File: src/rtl/rc4_pkg.sv
// Shared types and helpers for the RC4 encryptor: FSM state encodings, S-box size,
// key byte selection and the printable-ASCII window used by the optional plaintext checker.
package rc4_pkg;

  localparam int unsigned S_SIZE = 256;
  localparam int unsigned KEY_W  = 24;

  localparam logic [7:0] PRINT_LO = 8'h20;
  localparam logic [7:0] PRINT_HI = 8'h7E;

  // Key-scheduling sub-FSM (INIT + shuffle).
  typedef enum logic [2:0] {
    KsaIdle,
    KsaInit,
    KsaRdI,
    KsaGetI,
    KsaRdJ,
    KsaGetJ,
    KsaWrI,
    KsaWrJ
  } ksa_state_e;

  // Top-level FSM: idle, key scheduling, PRGA byte loop, done.
  typedef enum logic [3:0] {
    StIdle,
    StKsa,
    StRdI,
    StGetI,
    StRdJ,
    StGetJ,
    StWrI,
    StWrJ,
    StRdF,
    StGetF,
    StWrC,
    StDone
  } enc_state_e;

  // Key byte idx of an nbytes-long key, byte 0 being the most significant one.
  function automatic logic [7:0] key_byte(input logic [KEY_W-1:0] key,
                                          input logic [1:0]       idx,
                                          input int unsigned      nbytes);
    logic [KEY_W-1:0] sh;
    sh = key >> (8 * (nbytes - 1 - 32'(idx)));
    return sh[7:0];
  endfunction

endpackage

File: src/rtl/rc4_ksa.sv
// RC4 key scheduling: fills S with the identity permutation, then runs the 256-step
// key-dependent shuffle. Started by a one-cycle start_i, reports completion with a
// combinational complete_o during the final write. stop_i freezes it with all enables low.
module rc4_ksa
  import rc4_pkg::*;
#(
  parameter int unsigned KEY_BYTES = 3
) (
  input  logic             clk_i,
  input  logic             rst_ni,
  input  logic             start_i,
  input  logic             stop_i,
  input  logic [KEY_W-1:0] key_i,
  input  logic [7:0]       s_rdata_i,
  output logic [7:0]       s_address_o,
  output logic [7:0]       s_data_o,
  output logic             s_wren_o,
  output logic             s_rden_o,
  output logic             complete_o
);

  localparam logic [7:0] LastIdx = 8'(S_SIZE - 1);
  localparam logic [1:0] LastKey = 2'(KEY_BYTES - 1);

  ksa_state_e state_q, state_d;
  logic [7:0] i_q, i_d;
  logic [7:0] j_q, j_d;
  logic [7:0] si_q, si_d;
  logic [7:0] sj_q, sj_d;
  logic [1:0] kidx_q, kidx_d;

  // State and index registers, synchronous active-low reset.
  always_ff @(posedge clk_i) begin
    if (!rst_ni) begin
      state_q <= KsaIdle;
      i_q     <= '0;
      j_q     <= '0;
      si_q    <= '0;
      sj_q    <= '0;
      kidx_q  <= '0;
    end else begin
      state_q <= state_d;
      i_q     <= i_d;
      j_q     <= j_d;
      si_q    <= si_d;
      sj_q    <= sj_d;
      kidx_q  <= kidx_d;
    end
  end

  // Next state and S-memory requests; nothing advances while stopped.
  always_comb begin
    state_d     = state_q;
    i_d         = i_q;
    j_d         = j_q;
    si_d        = si_q;
    sj_d        = sj_q;
    kidx_d      = kidx_q;
    s_address_o = '0;
    s_data_o    = '0;
    s_wren_o    = 1'b0;
    s_rden_o    = 1'b0;
    complete_o  = 1'b0;
    if (!stop_i) begin
      unique case (state_q)
        KsaIdle: begin
          if (start_i) begin
            state_d = KsaInit;
            i_d     = '0;
          end
        end
        KsaInit: begin
          s_address_o = i_q;
          s_data_o    = i_q;
          s_wren_o    = 1'b1;
          i_d         = i_q + 8'd1;
          if (i_q == LastIdx) begin
            state_d = KsaRdI;
            j_d     = '0;
            kidx_d  = '0;
          end
        end
        KsaRdI: begin
          s_address_o = i_q;
          s_rden_o    = 1'b1;
          state_d     = KsaGetI;
        end
        KsaGetI: begin
          si_d    = s_rdata_i;
          j_d     = j_q + s_rdata_i + key_byte(key_i, kidx_q, KEY_BYTES);
          state_d = KsaRdJ;
        end
        KsaRdJ: begin
          s_address_o = j_q;
          s_rden_o    = 1'b1;
          state_d     = KsaGetJ;
        end
        KsaGetJ: begin
          sj_d    = s_rdata_i;
          state_d = KsaWrI;
        end
        KsaWrI: begin
          s_address_o = i_q;
          s_data_o    = sj_q;
          s_wren_o    = 1'b1;
          state_d     = KsaWrJ;
        end
        KsaWrJ: begin
          s_address_o = j_q;
          s_data_o    = si_q;
          s_wren_o    = 1'b1;
          if (i_q == LastIdx) begin
            complete_o = 1'b1;
            state_d    = KsaIdle;
            i_d        = '0;
            j_d        = '0;
          end else begin
            i_d     = i_q + 8'd1;
            kidx_d  = (kidx_q == LastKey) ? 2'd0 : kidx_q + 2'd1;
            state_d = KsaRdI;
          end
        end
        default: state_d = KsaIdle;
      endcase
    end
  end

endmodule

File: src/rtl/rc4_encrypt_fsm.sv
// RC4 encryptor top: latches the key, runs rc4_ksa over the shared S-memory port, then
// generates the keystream and writes ct[k] = keystream ^ pt[k] for every message byte.
// Optional macro RC4E_CHECK_EN adds a sticky non-printable-plaintext flag (bad_char).
module rc4_encrypt_fsm
  import rc4_pkg::*;
#(
  parameter int unsigned MSG_LEN   = 32,
  parameter int unsigned ADDR_W    = 5,
  parameter int unsigned KEY_BYTES = 3
) (
  input  logic              clk,
  input  logic              reset_n,
  input  logic              start,
  input  logic              stop,
  input  logic [23:0]       secret_key,
  output logic [7:0]        s_address,
  output logic [7:0]        s_data,
  output logic              s_wren,
  output logic              s_rden,
  input  logic [7:0]        s_q,
  output logic [ADDR_W-1:0] pt_address,
  output logic              pt_rden,
  input  logic [7:0]        pt_q,
  output logic [ADDR_W-1:0] ct_address,
  output logic [7:0]        ct_data,
  output logic              ct_wren,
  output logic              busy,
  output logic              done,
  output logic              bad_char
);

  localparam logic [ADDR_W-1:0] LastK = ADDR_W'(MSG_LEN - 1);

  enc_state_e        state_q, state_d;
  logic [7:0]        i_q, i_d;
  logic [7:0]        j_q, j_d;
  logic [ADDR_W-1:0] k_q, k_d;
  logic [7:0]        si_q, si_d;
  logic [7:0]        sj_q, sj_d;
  logic [7:0]        f_q, f_d;
  logic [7:0]        p_q, p_d;
  logic [23:0]       key_q, key_d;

  // Read data is only valid the cycle after a read; keep the last value so a GET state
  // frozen by stop still sees the data its read returned.
  logic       s_vld_q, s_vld_d;
  logic [7:0] s_hold_q, s_hold_d;
  logic       pt_vld_q, pt_vld_d;
  logic [7:0] pt_hold_q, pt_hold_d;
  logic [7:0] s_rdata;
  logic [7:0] pt_rdata;

  assign s_rdata  = s_vld_q ? s_q : s_hold_q;
  assign pt_rdata = pt_vld_q ? pt_q : pt_hold_q;

  logic       ksa_start;
  logic [7:0] ksa_address;
  logic [7:0] ksa_data;
  logic       ksa_wren;
  logic       ksa_rden;
  logic       ksa_complete;

`ifdef RC4E_CHECK_EN
  logic bad_set;
`endif

  rc4_ksa #(
    .KEY_BYTES (KEY_BYTES)
  ) u_ksa (
    .clk_i       (clk),
    .rst_ni      (reset_n),
    .start_i     (ksa_start),
    .stop_i      (stop),
    .key_i       (key_q),
    .s_rdata_i   (s_rdata),
    .s_address_o (ksa_address),
    .s_data_o    (ksa_data),
    .s_wren_o    (ksa_wren),
    .s_rden_o    (ksa_rden),
    .complete_o  (ksa_complete)
  );

  // State, PRGA datapath and read-hold registers, synchronous active-low reset.
  always_ff @(posedge clk) begin
    if (!reset_n) begin
      state_q   <= StIdle;
      i_q       <= '0;
      j_q       <= '0;
      k_q       <= '0;
      si_q      <= '0;
      sj_q      <= '0;
      f_q       <= '0;
      p_q       <= '0;
      key_q     <= '0;
      s_vld_q   <= 1'b0;
      s_hold_q  <= '0;
      pt_vld_q  <= 1'b0;
      pt_hold_q <= '0;
    end else begin
      state_q   <= state_d;
      i_q       <= i_d;
      j_q       <= j_d;
      k_q       <= k_d;
      si_q      <= si_d;
      sj_q      <= sj_d;
      f_q       <= f_d;
      p_q       <= p_d;
      key_q     <= key_d;
      s_vld_q   <= s_vld_d;
      s_hold_q  <= s_hold_d;
      pt_vld_q  <= pt_vld_d;
      pt_hold_q <= pt_hold_d;
    end
  end

  // Next state, memory port mux and outputs; stop freezes state with every enable low.
  always_comb begin
    state_d    = state_q;
    i_d        = i_q;
    j_d        = j_q;
    k_d        = k_q;
    si_d       = si_q;
    sj_d       = sj_q;
    f_d        = f_q;
    p_d        = p_q;
    key_d      = key_q;
    ksa_start  = 1'b0;
    s_address  = '0;
    s_data     = '0;
    s_wren     = 1'b0;
    s_rden     = 1'b0;
    pt_address = '0;
    pt_rden    = 1'b0;
    ct_address = '0;
    ct_data    = '0;
    ct_wren    = 1'b0;
    done       = 1'b0;
    busy       = (state_q != StIdle) && (state_q != StDone);
`ifdef RC4E_CHECK_EN
    bad_set    = 1'b0;
`endif
    if (!stop) begin
      unique case (state_q)
        StIdle: begin
          if (start) begin
            ksa_start = 1'b1;
            key_d     = secret_key;
            state_d   = StKsa;
          end
        end
        StKsa: begin
          s_address = ksa_address;
          s_data    = ksa_data;
          s_wren    = ksa_wren;
          s_rden    = ksa_rden;
          if (ksa_complete) begin
            i_d     = '0;
            j_d     = '0;
            k_d     = '0;
            state_d = StRdI;
          end
        end
        StRdI: begin
          s_address = i_q + 8'd1;
          s_rden    = 1'b1;
          i_d       = i_q + 8'd1;
          state_d   = StGetI;
        end
        StGetI: begin
          si_d    = s_rdata;
          j_d     = j_q + s_rdata;
          state_d = StRdJ;
        end
        StRdJ: begin
          s_address = j_q;
          s_rden    = 1'b1;
          state_d   = StGetJ;
        end
        StGetJ: begin
          sj_d    = s_rdata;
          state_d = StWrI;
        end
        StWrI: begin
          s_address = i_q;
          s_data    = sj_q;
          s_wren    = 1'b1;
          state_d   = StWrJ;
        end
        StWrJ: begin
          s_address = j_q;
          s_data    = si_q;
          s_wren    = 1'b1;
          state_d   = StRdF;
        end
        StRdF: begin
          s_address  = si_q + sj_q;
          s_rden     = 1'b1;
          pt_address = k_q;
          pt_rden    = 1'b1;
          state_d    = StGetF;
        end
        StGetF: begin
          f_d     = s_rdata;
          p_d     = pt_rdata;
`ifdef RC4E_CHECK_EN
          bad_set = (pt_rdata < PRINT_LO) || (pt_rdata > PRINT_HI);
`endif
          state_d = StWrC;
        end
        StWrC: begin
          ct_address = k_q;
          ct_data    = f_q ^ p_q;
          ct_wren    = 1'b1;
          if (k_q == LastK) begin
            state_d = StDone;
          end else begin
            k_d     = k_q + ADDR_W'(1);
            state_d = StRdI;
          end
        end
        StDone: begin
          done    = 1'b1;
          state_d = StIdle;
        end
        default: state_d = StIdle;
      endcase
    end
    s_vld_d   = s_rden;
    s_hold_d  = s_rdata;
    pt_vld_d  = pt_rden;
    pt_hold_d = pt_rdata;
  end

`ifdef RC4E_CHECK_EN
  logic bad_q, bad_d;

  // Sticky flag, cleared when a new run is accepted.
  always_comb begin
    bad_d = bad_q;
    if (ksa_start) begin
      bad_d = 1'b0;
    end else if (bad_set) begin
      bad_d = 1'b1;
    end
  end

  // Flag register, synchronous active-low reset.
  always_ff @(posedge clk) begin
    if (!reset_n) begin
      bad_q <= 1'b0;
    end else begin
      bad_q <= bad_d;
    end
  end

  assign bad_char = bad_q;
`else
  assign bad_char = 1'b0;
`endif

endmodule

File: config.mk
export PLATFORM = asap7
export DESIGN_NAME = rc4_encrypt_fsm
export DESIGN_NICKNAME = d
export VERILOG_FILES = /design/src/rtl/rc4_pkg.sv /design/src/rtl/rc4_ksa.sv /design/src/rtl/rc4_encrypt_fsm.sv
export SDC_FILE = /design/constraint.sdc
export NUM_CORES = 1
export LEC_CHECK = 0
export BUFFER_PORTS_ARGS = -buffer_cell BUFx2_ASAP7_75t_R
export CAP_MARGIN = 20
export CORE_MARGIN = 1.5
export CORE_UTILIZATION = 55
export CORNER = BC
export CTS_CLUSTER_SIZE = 16
export DETAILED_ROUTE_END_ITERATION = 10
export PLACE_DENSITY_LB_ADDON = 0.05
export RECOVER_POWER = 25
export SYNTH_ARGS = -nofsm -noshare
export SYNTH_HDL_FRONTEND = slang
export SYNTH_HIERARCHICAL = 1
export SYNTH_MINIMUM_KEEP_SIZE = 0
export SYNTH_SLANG_ARGS = --single-unit
File: constraint.sdc
# times in ps, capacitances in fF
create_clock -name clk -period 620 [get_ports clk]
set_input_delay 124 -clock clk [delete_from_list [all_inputs] [get_ports clk]]
set_output_delay 124 -clock clk [all_outputs]
set_load 3 [all_outputs]
==> out/summary.md, run 1 <==
In this run the horizontal extent of the chip is 17.98 um. The simple logic cell fraction of the synthesized area came out at 0.2401. For the number of H-tree levels, the log shows 4. The worst setup path is of the reg2out kind. The count of nets after finishing came out at 1076. Power spread over the standard cell area amounts to 6536 mW/mm^2. At the pin with the least slew margin, the transition time is 197.9 ps.

Counting the fill cells in the layout gives 1218. Buffers added to address setup during post-CTS repair amount to 0. TritonCTS built the clock tree. The first global-routing pass estimated 4158 um of wire. In this run the worst path has a maximum fanout of 24.

In this run the most critical hold path is launched from k_q[4]. The maximum clock frequency is 1841 MHz. For the number of max-cap violations, the log shows 0. The average cell area after synthesis is 0.1251 sq um, and the count of hold buffers inserted by post-cts repair is 0. Register area share after synthesis: 0.3212. The number of flip-flops under the largest register name was 24; the number of I/O port buffers was 83. For the deepest clock path buffer count, the log shows 2. The required time reported for the critical path endpoint came out at 496 ps.

The kind of path behind the tightest hold check is reg2reg. The area enclosed by the die boundary is 323.3 sq um, and the number of endpoints failing setup at the final stage is 0. The switching share of power is 0.2596, and the clock power share is 0.456.

Before CTS, the worst setup slack after placement is 151.8 ps. The tools report the number of antenna cells inserted as 0. Sequential share of power: 0.410. For the total via count after detailed routing, the log shows 9054.

By area, the combinational part of the netlist is dominated by compound AO/OA/AOI/OAI gates. The setup check on the worst reg-to-reg path leaves a slack of 238 ps. After detailed routing, the number of remaining DRC violations is 0. The run gives 33 as the number of warnings printed during yosys synthesis. STA classifies the critical path endpoint as a primary output.

The run gives 133.6 sq um as the cell area after layout. The part of the cycle the worst path needs is 0.8759. The register clock-pin slew on the reported worst setup and hold paths works out to 13 ps.

In this run the remaining antenna-violating nets after routing total 0. The tools report the initial core utilization as 0.5558. Using the TritonRoute via totals, the vias-per-cell ratio works out to 7.914.

STA classifies the critical path startpoint as a flip-flop. Setup repair after global routing left no endpoint under its margin. The tools report the leakage power as 91.63 nW.

The clock period could shrink to 543.1 ps. For this design the top-level I/O count stands at 85. The combinational power share was 0.135; the largest net degree at the start of global routing was 76. Area of the mapped netlist: 123.4 sq um.

The worst-case IR drop observed on VDD is 0.002559 V. After routing, the total negative slack on setup checks comes to 0 ps. For the total global routing overflow, the log shows 0. Per-cell routed wire length: 2.354 um.

The largest register by flop count was key_q. Synthesis handed over a netlist of 987 instances. For this block, the initial DRC count from the detailed router was 281. The net count after synthesis is 1042, and the vertical die dimension is 17.98 um. For the all-layer global routing usage, the log shows 0.09956.

The count of final max-slew check failures is 0, and the source-to-sink clock delay at the later pin of the worst-skew pair is 64 ps. The internal power contribution was 0.0006463 W; the worst hold path stage count was 1. The xor-xnor portion of the synthesized cell area works out to 0.05858. The fraction of the mapped netlist area in compound gates was 0.2605; the standard cell area after detailed placement was 127.5 sq um.

The clock net in this run drives a total of 136 sinks. Compared with the post-synthesis result, the final layout area differs by 8.208%. The post-detailed-routing wire length came out at 2693 um. Once routing completed, OpenROAD measured the worst setup slack at 76.91 ps. Summed over all nets, the half-perimeter wirelength after detailed placement is 1923 um. The signal arrival time at the worst endpoint is 419 ps, and the global placement routability congestion is 0.5811.

Buffers inserted during clock tree synthesis total 17. The first detailed-routing pass ran for 4 iterations. The run finished with clean final reports. For the relative max-transition margin, the log shows 0.3816. The number of hold violations in the final report was 0. The tools report the total number of placement rows as 55. The number of cells traversed by the worst register-to-register path works out to 6. The buffer cell driving the clock tree root was BUFx4_ASAP7_75t_R. The start of the worst register-to-register path is u_ksa/state_q[0]. The start point of the critical path was u_ksa/state_q[0].

After detailed routing, the M4 layer carries 249 um of wire. Summed over all nets, wire length on M3 after detailed routing comes to 1256 um. The tools report the area of the core as 222.1 sq um. Counting flops and latches in the post-synthesis netlist gives 136. The logs give 8078 for the via count of the first global-routing pass and 0 for the post-cts gate resize count. The main flop type after synthesis was DFFHQNx1_ASAP7_75t_R. The total net switching power was 0.0002267 W; the share of synthesized cell area in full adder, half adder and majority cells was 0.03732. Worst clock skew on the final layout: 6.057 ps. After detailed routing, the wire length on M2 is 1141 um. The fraction of layout cells with a size suffix above 1 is 0.4149, and the async set or reset register ratio after synthesis is 0. Counting distinct cell types in the post-synthesis netlist gives 47.
[power groups by stage]
stage	clock network (W)	logic [W]	registers, W
2_1_floorplan	0	0.000107	0.000363
3_3_place_gp	0	0.000117	0.000368
3_5_place_dp	0	0.000117	0.000368
4_1_cts	0.000399	0.000118	0.000358
5_1_grt	0.000410	0.000123	0.000358
6_report	0.000398	0.000117	0.000358
[cells in the final DEF (no fill, tap or decap), types with 3 or more instances in the layout]
| cell | count |
|---|---|
| AND3x1_ASAP7_75t_R | 43 |
| AND4x1_ASAP7_75t_R | 4 |
| OR2x2_ASAP7_75t_R | 17 |
| XOR2x2_ASAP7_75t_R | 18 |
| OA21x2_ASAP7_75t_R | 27 |
| BUFx2_ASAP7_75t_R | 86 |
| AOI211x1_ASAP7_75t_R | 3 |
| AO21x1_ASAP7_75t_R | 55 |
| OR5x1_ASAP7_75t_R | 4 |
| BUFx24_ASAP7_75t_R | 3 |
| OA33x2_ASAP7_75t_R | 5 |
| OAI21x1_ASAP7_75t_R | 20 |
| NOR2x1_ASAP7_75t_R | 42 |
| OA211x2_ASAP7_75t_R | 102 |
| INVx3_ASAP7_75t_R | 5 |
| NAND2x1_ASAP7_75t_R | 94 |
| AND2x2_ASAP7_75t_R | 66 |
| MAJx2_ASAP7_75t_R | 18 |
| INVx5_ASAP7_75t_R | 4 |
| AOI21x1_ASAP7_75t_R | 9 |
| AOI22x1_ASAP7_75t_R | 3 |
| DFFHQNx1_ASAP7_75t_R | 136 |
| OR4x1_ASAP7_75t_R | 14 |
| OA22x2_ASAP7_75t_R | 5 |
| AO32x1_ASAP7_75t_R | 4 |
| INVx1_ASAP7_75t_R | 98 |
| AND5x1_ASAP7_75t_R | 4 |
| OAI22x1_ASAP7_75t_R | 9 |
| OR3x1_ASAP7_75t_R | 37 |
| XNOR2x2_ASAP7_75t_R | 26 |
| FAx1_ASAP7_75t_R | 11 |
| AO22x1_ASAP7_75t_R | 8 |
| BUFx10_ASAP7_75t_R | 16 |
| OA222x2_ASAP7_75t_R | 14 |
[final cells by class]
cell class / count / area (sq um) / area share
inverter: 101 / 4.491 / 0.03362
multi-input combinational: 677 / 73.64 / 0.5513
sequential: 136 / 39.66 / 0.2969
clock inverter: 9 / 1.064 / 0.007968
tap: 110 / 3.208 / 0.02401
timing repair buffer: 87 / 6.371 / 0.04770
tie: 1 / 0.04374 / 0.0003274
clock buffer: 23 / 5.103 / 0.03820
[stage by stage]
stage               hold slack, ps  utilization  total power (W)  instances
finish                       44.02       0.6014        0.0008731       1144
global route                 45.72       0.6014        0.0008912       1144
CTS                          43.88       0.6018        0.0008750       1144
detailed placement           43.42       0.5740        0.0004857       1112
global placement             43.24       0.5740        0.0004856       1112
floorplan                    41.57            -        0.0004707        987
[cells by family (layout without fill, tap and decap cells)]
| logic type | count (synthesis) | in the layout |
|---|---|---|
| DFF | 136 | 136 |
| adders and majority gates | 29 | 29 |
| buffers and inverters | 173 | 220 |
| and+or+nand+nor | 330 | 330 |
| other | 1 | 1 |
| xor gates and xnor gates | 45 | 45 |
| AOI/OAI and AO/OA | 273 | 273 |
[critical path, stage by stage (launching register included)]
cell	delay, ps
DFFHQNx1_ASAP7_75t_R	87
INVx1_ASAP7_75t_R	75
NAND2x1_ASAP7_75t_R	60
OA211x2_ASAP7_75t_R	31
OR3x1_ASAP7_75t_R	13
INVx1_ASAP7_75t_R	6
INVx1_ASAP7_75t_R	6
OA222x2_ASAP7_75t_R	24
OA211x2_ASAP7_75t_R	20
NOR2x1_ASAP7_75t_R	7
BUFx2_ASAP7_75t_R	21
[path summary, 6_finish.rpt]
path,to
max,s_address[3]
min,k_q[4]
max reg2reg,u_ksa/j_q[6]
min reg2reg,k_q[4]
[layer usage]
| layer | global-route usage | vias up | share of wire |
|---|---|---|---|
| M1 | - | 3491 | - |
| M2 | 0.2465 | 4969 | 0.42 |
| M3 | 0.1900 | 538 | 0.47 |
| M4 | 0.02879 | 56 | 0.092 |
| M5 | 0.02086 | 0 | 0.017 |
| M6 | 0 | 0 | 0 |
| M7 | 0 | - | 0 |
[cells in the mapped netlist (all sizes together), types with 8 or more instances]
cell / count / share of area
DFFHQN: 136 / 0.32
OA211: 102 / 0.096
INV: 101 / 0.036
NAND2: 94 / 0.067
BUF: 72 / 0.045
AND2: 66 / 0.047
AO21: 55 / 0.039
AND3: 43 / 0.030
NOR2: 42 / 0.030
OR3: 38 / 0.027
OA21: 27 / 0.022
XNOR2: 27 / 0.035
OAI21: 20 / 0.019
MAJ: 18 / 0.019
OR2: 18 / 0.013
XOR2: 18 / 0.023
OR4: 15 / 0.013
OA222: 14 / 0.020
FA: 11 / 0.018
AOI21: 9 / 0.0085
OAI22: 9 / 0.011
AO22: 8 / 0.0085
(Power assumes the default switching activity.)
==> run 2, diff against run 1 <==
--- a/config.mk
+++ b/config.mk
@@ -8,7 +8,7 @@
 export BUFFER_PORTS_ARGS = -buffer_cell BUFx2_ASAP7_75t_R
 export CAP_MARGIN = 20
 export CORE_MARGIN = 1.5
-export CORE_UTILIZATION = 55
+export CORE_UTILIZATION = 65
 export CORNER = BC
 export CTS_CLUSTER_SIZE = 16
 export DETAILED_ROUTE_END_ITERATION = 10
@@ -16,6 +16,4 @@
 export RECOVER_POWER = 25
 export SYNTH_ARGS = -nofsm -noshare
 export SYNTH_HDL_FRONTEND = slang
-export SYNTH_HIERARCHICAL = 1
-export SYNTH_MINIMUM_KEEP_SIZE = 0
 export SYNTH_SLANG_ARGS = --single-unit
==> out/summary.md, run 2 <==
During placement, the flow inserted port buffers numbering 83. The first global-routing pass estimated 3743 um of wire. Signal routing reaches up to M5. At the later pin of the worst-skew pair, clock insertion delay measures 63 ps. The most common cell after layout, fill and taps aside is DFFHQNx1_ASAP7_75t_R. The tools report the global placement routability congestion as 0.5660. 0 antenna diodes ended up in the layout.

Total global routing overflow: 0. The logs give 85 for the number of top-level pins and 83.09 nW for the leakage power. The portion of synthesized cell area occupied by the leading cell type was 0.3475. TritonCTS built the clock tree. Type of element capturing the critical path: a primary output. The routed design uses 1167 um of M3 wire.

Of all cell types, the one taking the most synthesized area is DFFHQNx1_ASAP7_75t_R. Each instance of the synthesized netlist takes up on average 0.1313 sq um. The post-cts gate resize count was 0; the remaining design rule violation count was 0. The minimum clock period came out at 547.2 ps. For the initial core utilization, the log shows 0.6656. The part of the cycle the worst path needs is 0.8826.

For the all-layer global routing usage, the log shows 0.1091. The library cells used most frequently in the layout, excluding fill and tap cells, are DFFHQNx1_ASAP7_75t_R (136), NAND2x1_ASAP7_75t_R (124), OA211x2_ASAP7_75t_R (88). The area enclosed by the die boundary came out at 264.1 sq um. Along the worst path, the maximum fanout reaches 4. The run gives 45.98 ps as the hold slack. The tools report the relative max-transition margin as 0.3537. Counting flops per register, the top entry is key_q. The logs give 0 for the count of final max-slew check failures and 0.7261 for the final core utilization. At the worst endpoint, the arrival time is 423 ps. The run gives 7335 as the via count of the first global-routing pass. Among all cell types in the netlist, the one instantiated most often is DFFHQNx1_ASAP7_75t_R. The die is 16.25 um tall. The total via count after detailed routing was 8145. The tools report the estimated wirelength of the detail-placed design as 1692 um. Total number of clock tree sinks: 136.

Maximum clock frequency: 1827 MHz. The number of endpoints failing setup at the final stage is 0. The first detailed-routing pass ran for 4 iterations. The number of hold violations in the final report was 0.

After routing, the total negative slack on setup checks comes to 0 ps. The worst setup path is launched from a flip-flop. For this block, the routed nets add up to 2366 um of wire. After synthesis, the cell types taking the most area are DFFHQNx1_ASAP7_75t_R (35%), NAND2x1_ASAP7_75t_R (9.5%), OA211x2_ASAP7_75t_R (9.0%). The type of the setup path with the least slack is reg2out. In this run the number of H-tree levels came out at 4. After detailed routing, the average wire length per cell comes to 2.333 um.

IR analysis of the VDD net gives a maximum drop of 0.002737 V. The total number of placement rows is 48, and the count of hold buffers inserted by post-cts repair is 0. For the register area share after synthesis, the log shows 0.3475.

Between clock sinks in the finished design, the worst skew comes to 4.235 ps. The net count of the finished layout is 967. Setup repair after global routing left no endpoint under its margin.

The transition time of the tightest slew-check pin is 206.8 ps. The main flop type after synthesis was DFFHQNx1_ASAP7_75t_R. The run gives 1 as the number of warnings printed during yosys synthesis. The flow ran to the end, and the final reports show no timing, DRC or antenna violations. The async set or reset register ratio after synthesis was 0; the net count after synthesis was 931. The number of design-rule violations left by the first detailed-router iteration was 233; the register clock-pin slew on the reported worst setup and hold paths was 14 ps. Clock tree synthesis selected as its root buffer the cell BUFx4_ASAP7_75t_R. The commonest cells after synthesis are DFFHQNx1_ASAP7_75t_R (136), NAND2x1_ASAP7_75t_R (124), OA211x2_ASAP7_75t_R (88), INVx1_ASAP7_75t_R (63), BUFx2_ASAP7_75t_R (60). The area of the core came out at 171.5 sq um. The tightest min-delay check is of the reg2reg type.

The fraction of layout cells with a size suffix above 1 works out to 0.4161. Entering global routing, the biggest net connects 73 pins. For the worst setup path, the data required time is 496 ps. For this block, wires on M2 add up to 877 um. The power per cell area is 6652 mW/mm^2, and the area growth from synthesis to final layout is 9.083%. The number of distinct standard cells referenced by the synthesized netlist came out at 46.

From left edge to right edge, the die measures 16.25 um. Number of flip-flops under the largest register name: 24. After detailed routing, the M4 layer carries 248 um of wire. The post-synthesis instance total is 869, and the antenna violation net count after detailed routing is 0. Counting flops and latches in the post-synthesis netlist gives 136. The setup fix buffers added after clock tree synthesis was 0; the number of buffers created by CTS was 17. The longest clock path from root to sink contains 2 buffers. Across the run, the number of max-cap violations was 0. The mapped netlist covers 114.1 sq um. Using the TritonRoute via totals, the vias-per-cell ratio works out to 8.033.
[run 2: changes by cell type after synthesis, sizes merged, moves of 9 or more]
cell and delta:
OA21 -12, NOR2 -18, AO21 -26, OAI21 +13
NAND2 +31, AND3 -10, XNOR2 -12, AND2 -13
OA22 +16, AO32 +9, OA211 -14, INV -36
[run 2: final cells by class]
class / count / area, sq um
inverter: 65 / 2.872
tap: 96 / 2.799
multi-input combinational: 599 / 66.22
clock buffer: 19 / 3.718
timing repair buffer: 85 / 6.211
clock inverter: 13 / 2.974
tie: 1 / 0.04374
fill: 875 / 46.96
sequential: 136 / 39.66
[run 2: report_power, final]
| group | internal, W | total (W) | switching [W] |
|---|---|---|---|
| Sequential | 0.000348 | 0.000362 | 0.0000138 |
| Combinational | 0.0000509 | 0.000112 | 0.0000614 |
| Clock | 0.000186 | 0.000354 | 0.000168 |
| Total | 0.000585 | 0.000828 | 0.000243 |
[run 2: worst max-delay path: stages (launching register included)]
cell                  delay (ps)
DFFHQNx1_ASAP7_75t_R          46
OR2x2_ASAP7_75t_R             23
FAx1_ASAP7_75t_R              26
INVx1_ASAP7_75t_R             14
MAJx2_ASAP7_75t_R             22
MAJx2_ASAP7_75t_R             19
INVx1_ASAP7_75t_R              9
FAx1_ASAP7_75t_R              18
FAx1_ASAP7_75t_R              20
INVx1_ASAP7_75t_R             12
FAx1_ASAP7_75t_R              19
XOR2x2_ASAP7_75t_R            31
XNOR2x2_ASAP7_75t_R           24
OA222x2_ASAP7_75t_R           22
OA211x2_ASAP7_75t_R           26
NOR2x1_ASAP7_75t_R             8
BUFx2_ASAP7_75t_R             19
[run 2: cells by family after synthesis]
| group | share of synthesized area |
|---|---|
| buf+inv | 0.07141 |
| compound gates | 0.2473 |
| xor+xnor | 0.04778 |
| fa+ha+maj | 0.04714 |
| simple gates | 0.2385 |
| other cells | 0.0003832 |
| flops | 0.3475 |
[run 2: final timing paths]
kind                                      start           end  slack, ps  depth (start not counted)
worst max-delay path                    si_q[0]  s_address[7]         73                         16
worst min-delay path               pt_hold_q[5]  pt_hold_q[5]         46                          2
worst max register to register  u_ksa.kidx_q[1]  u_ksa.j_q[7]        208                         12
worst min register to register     pt_hold_q[5]  pt_hold_q[5]         46                          2
[run 2: per-layer routing]
layer,global-route usage,vias to the layer above
M2,0.2536,4498
M3,0.2168,517
M6,0,0
M4,0.02905,63
M5,0.03112,0
M7,0,-
M1,-,3067
[run 2: metrics by stage]
stage	cell area, sq um	worst slack (ps)	cells	total power [W]
after floorplan	114.1	167.7	869	0.0004712
after detailed placement	117.9	140.2	982	0.0004830
final	124.5	72.77	1014	0.0008282
after global routing	124.5	61.52	1014	0.0008448
after global placement	117.9	146.8	982	0.0004816
after CTS	124.6	72.70	1014	0.0008274
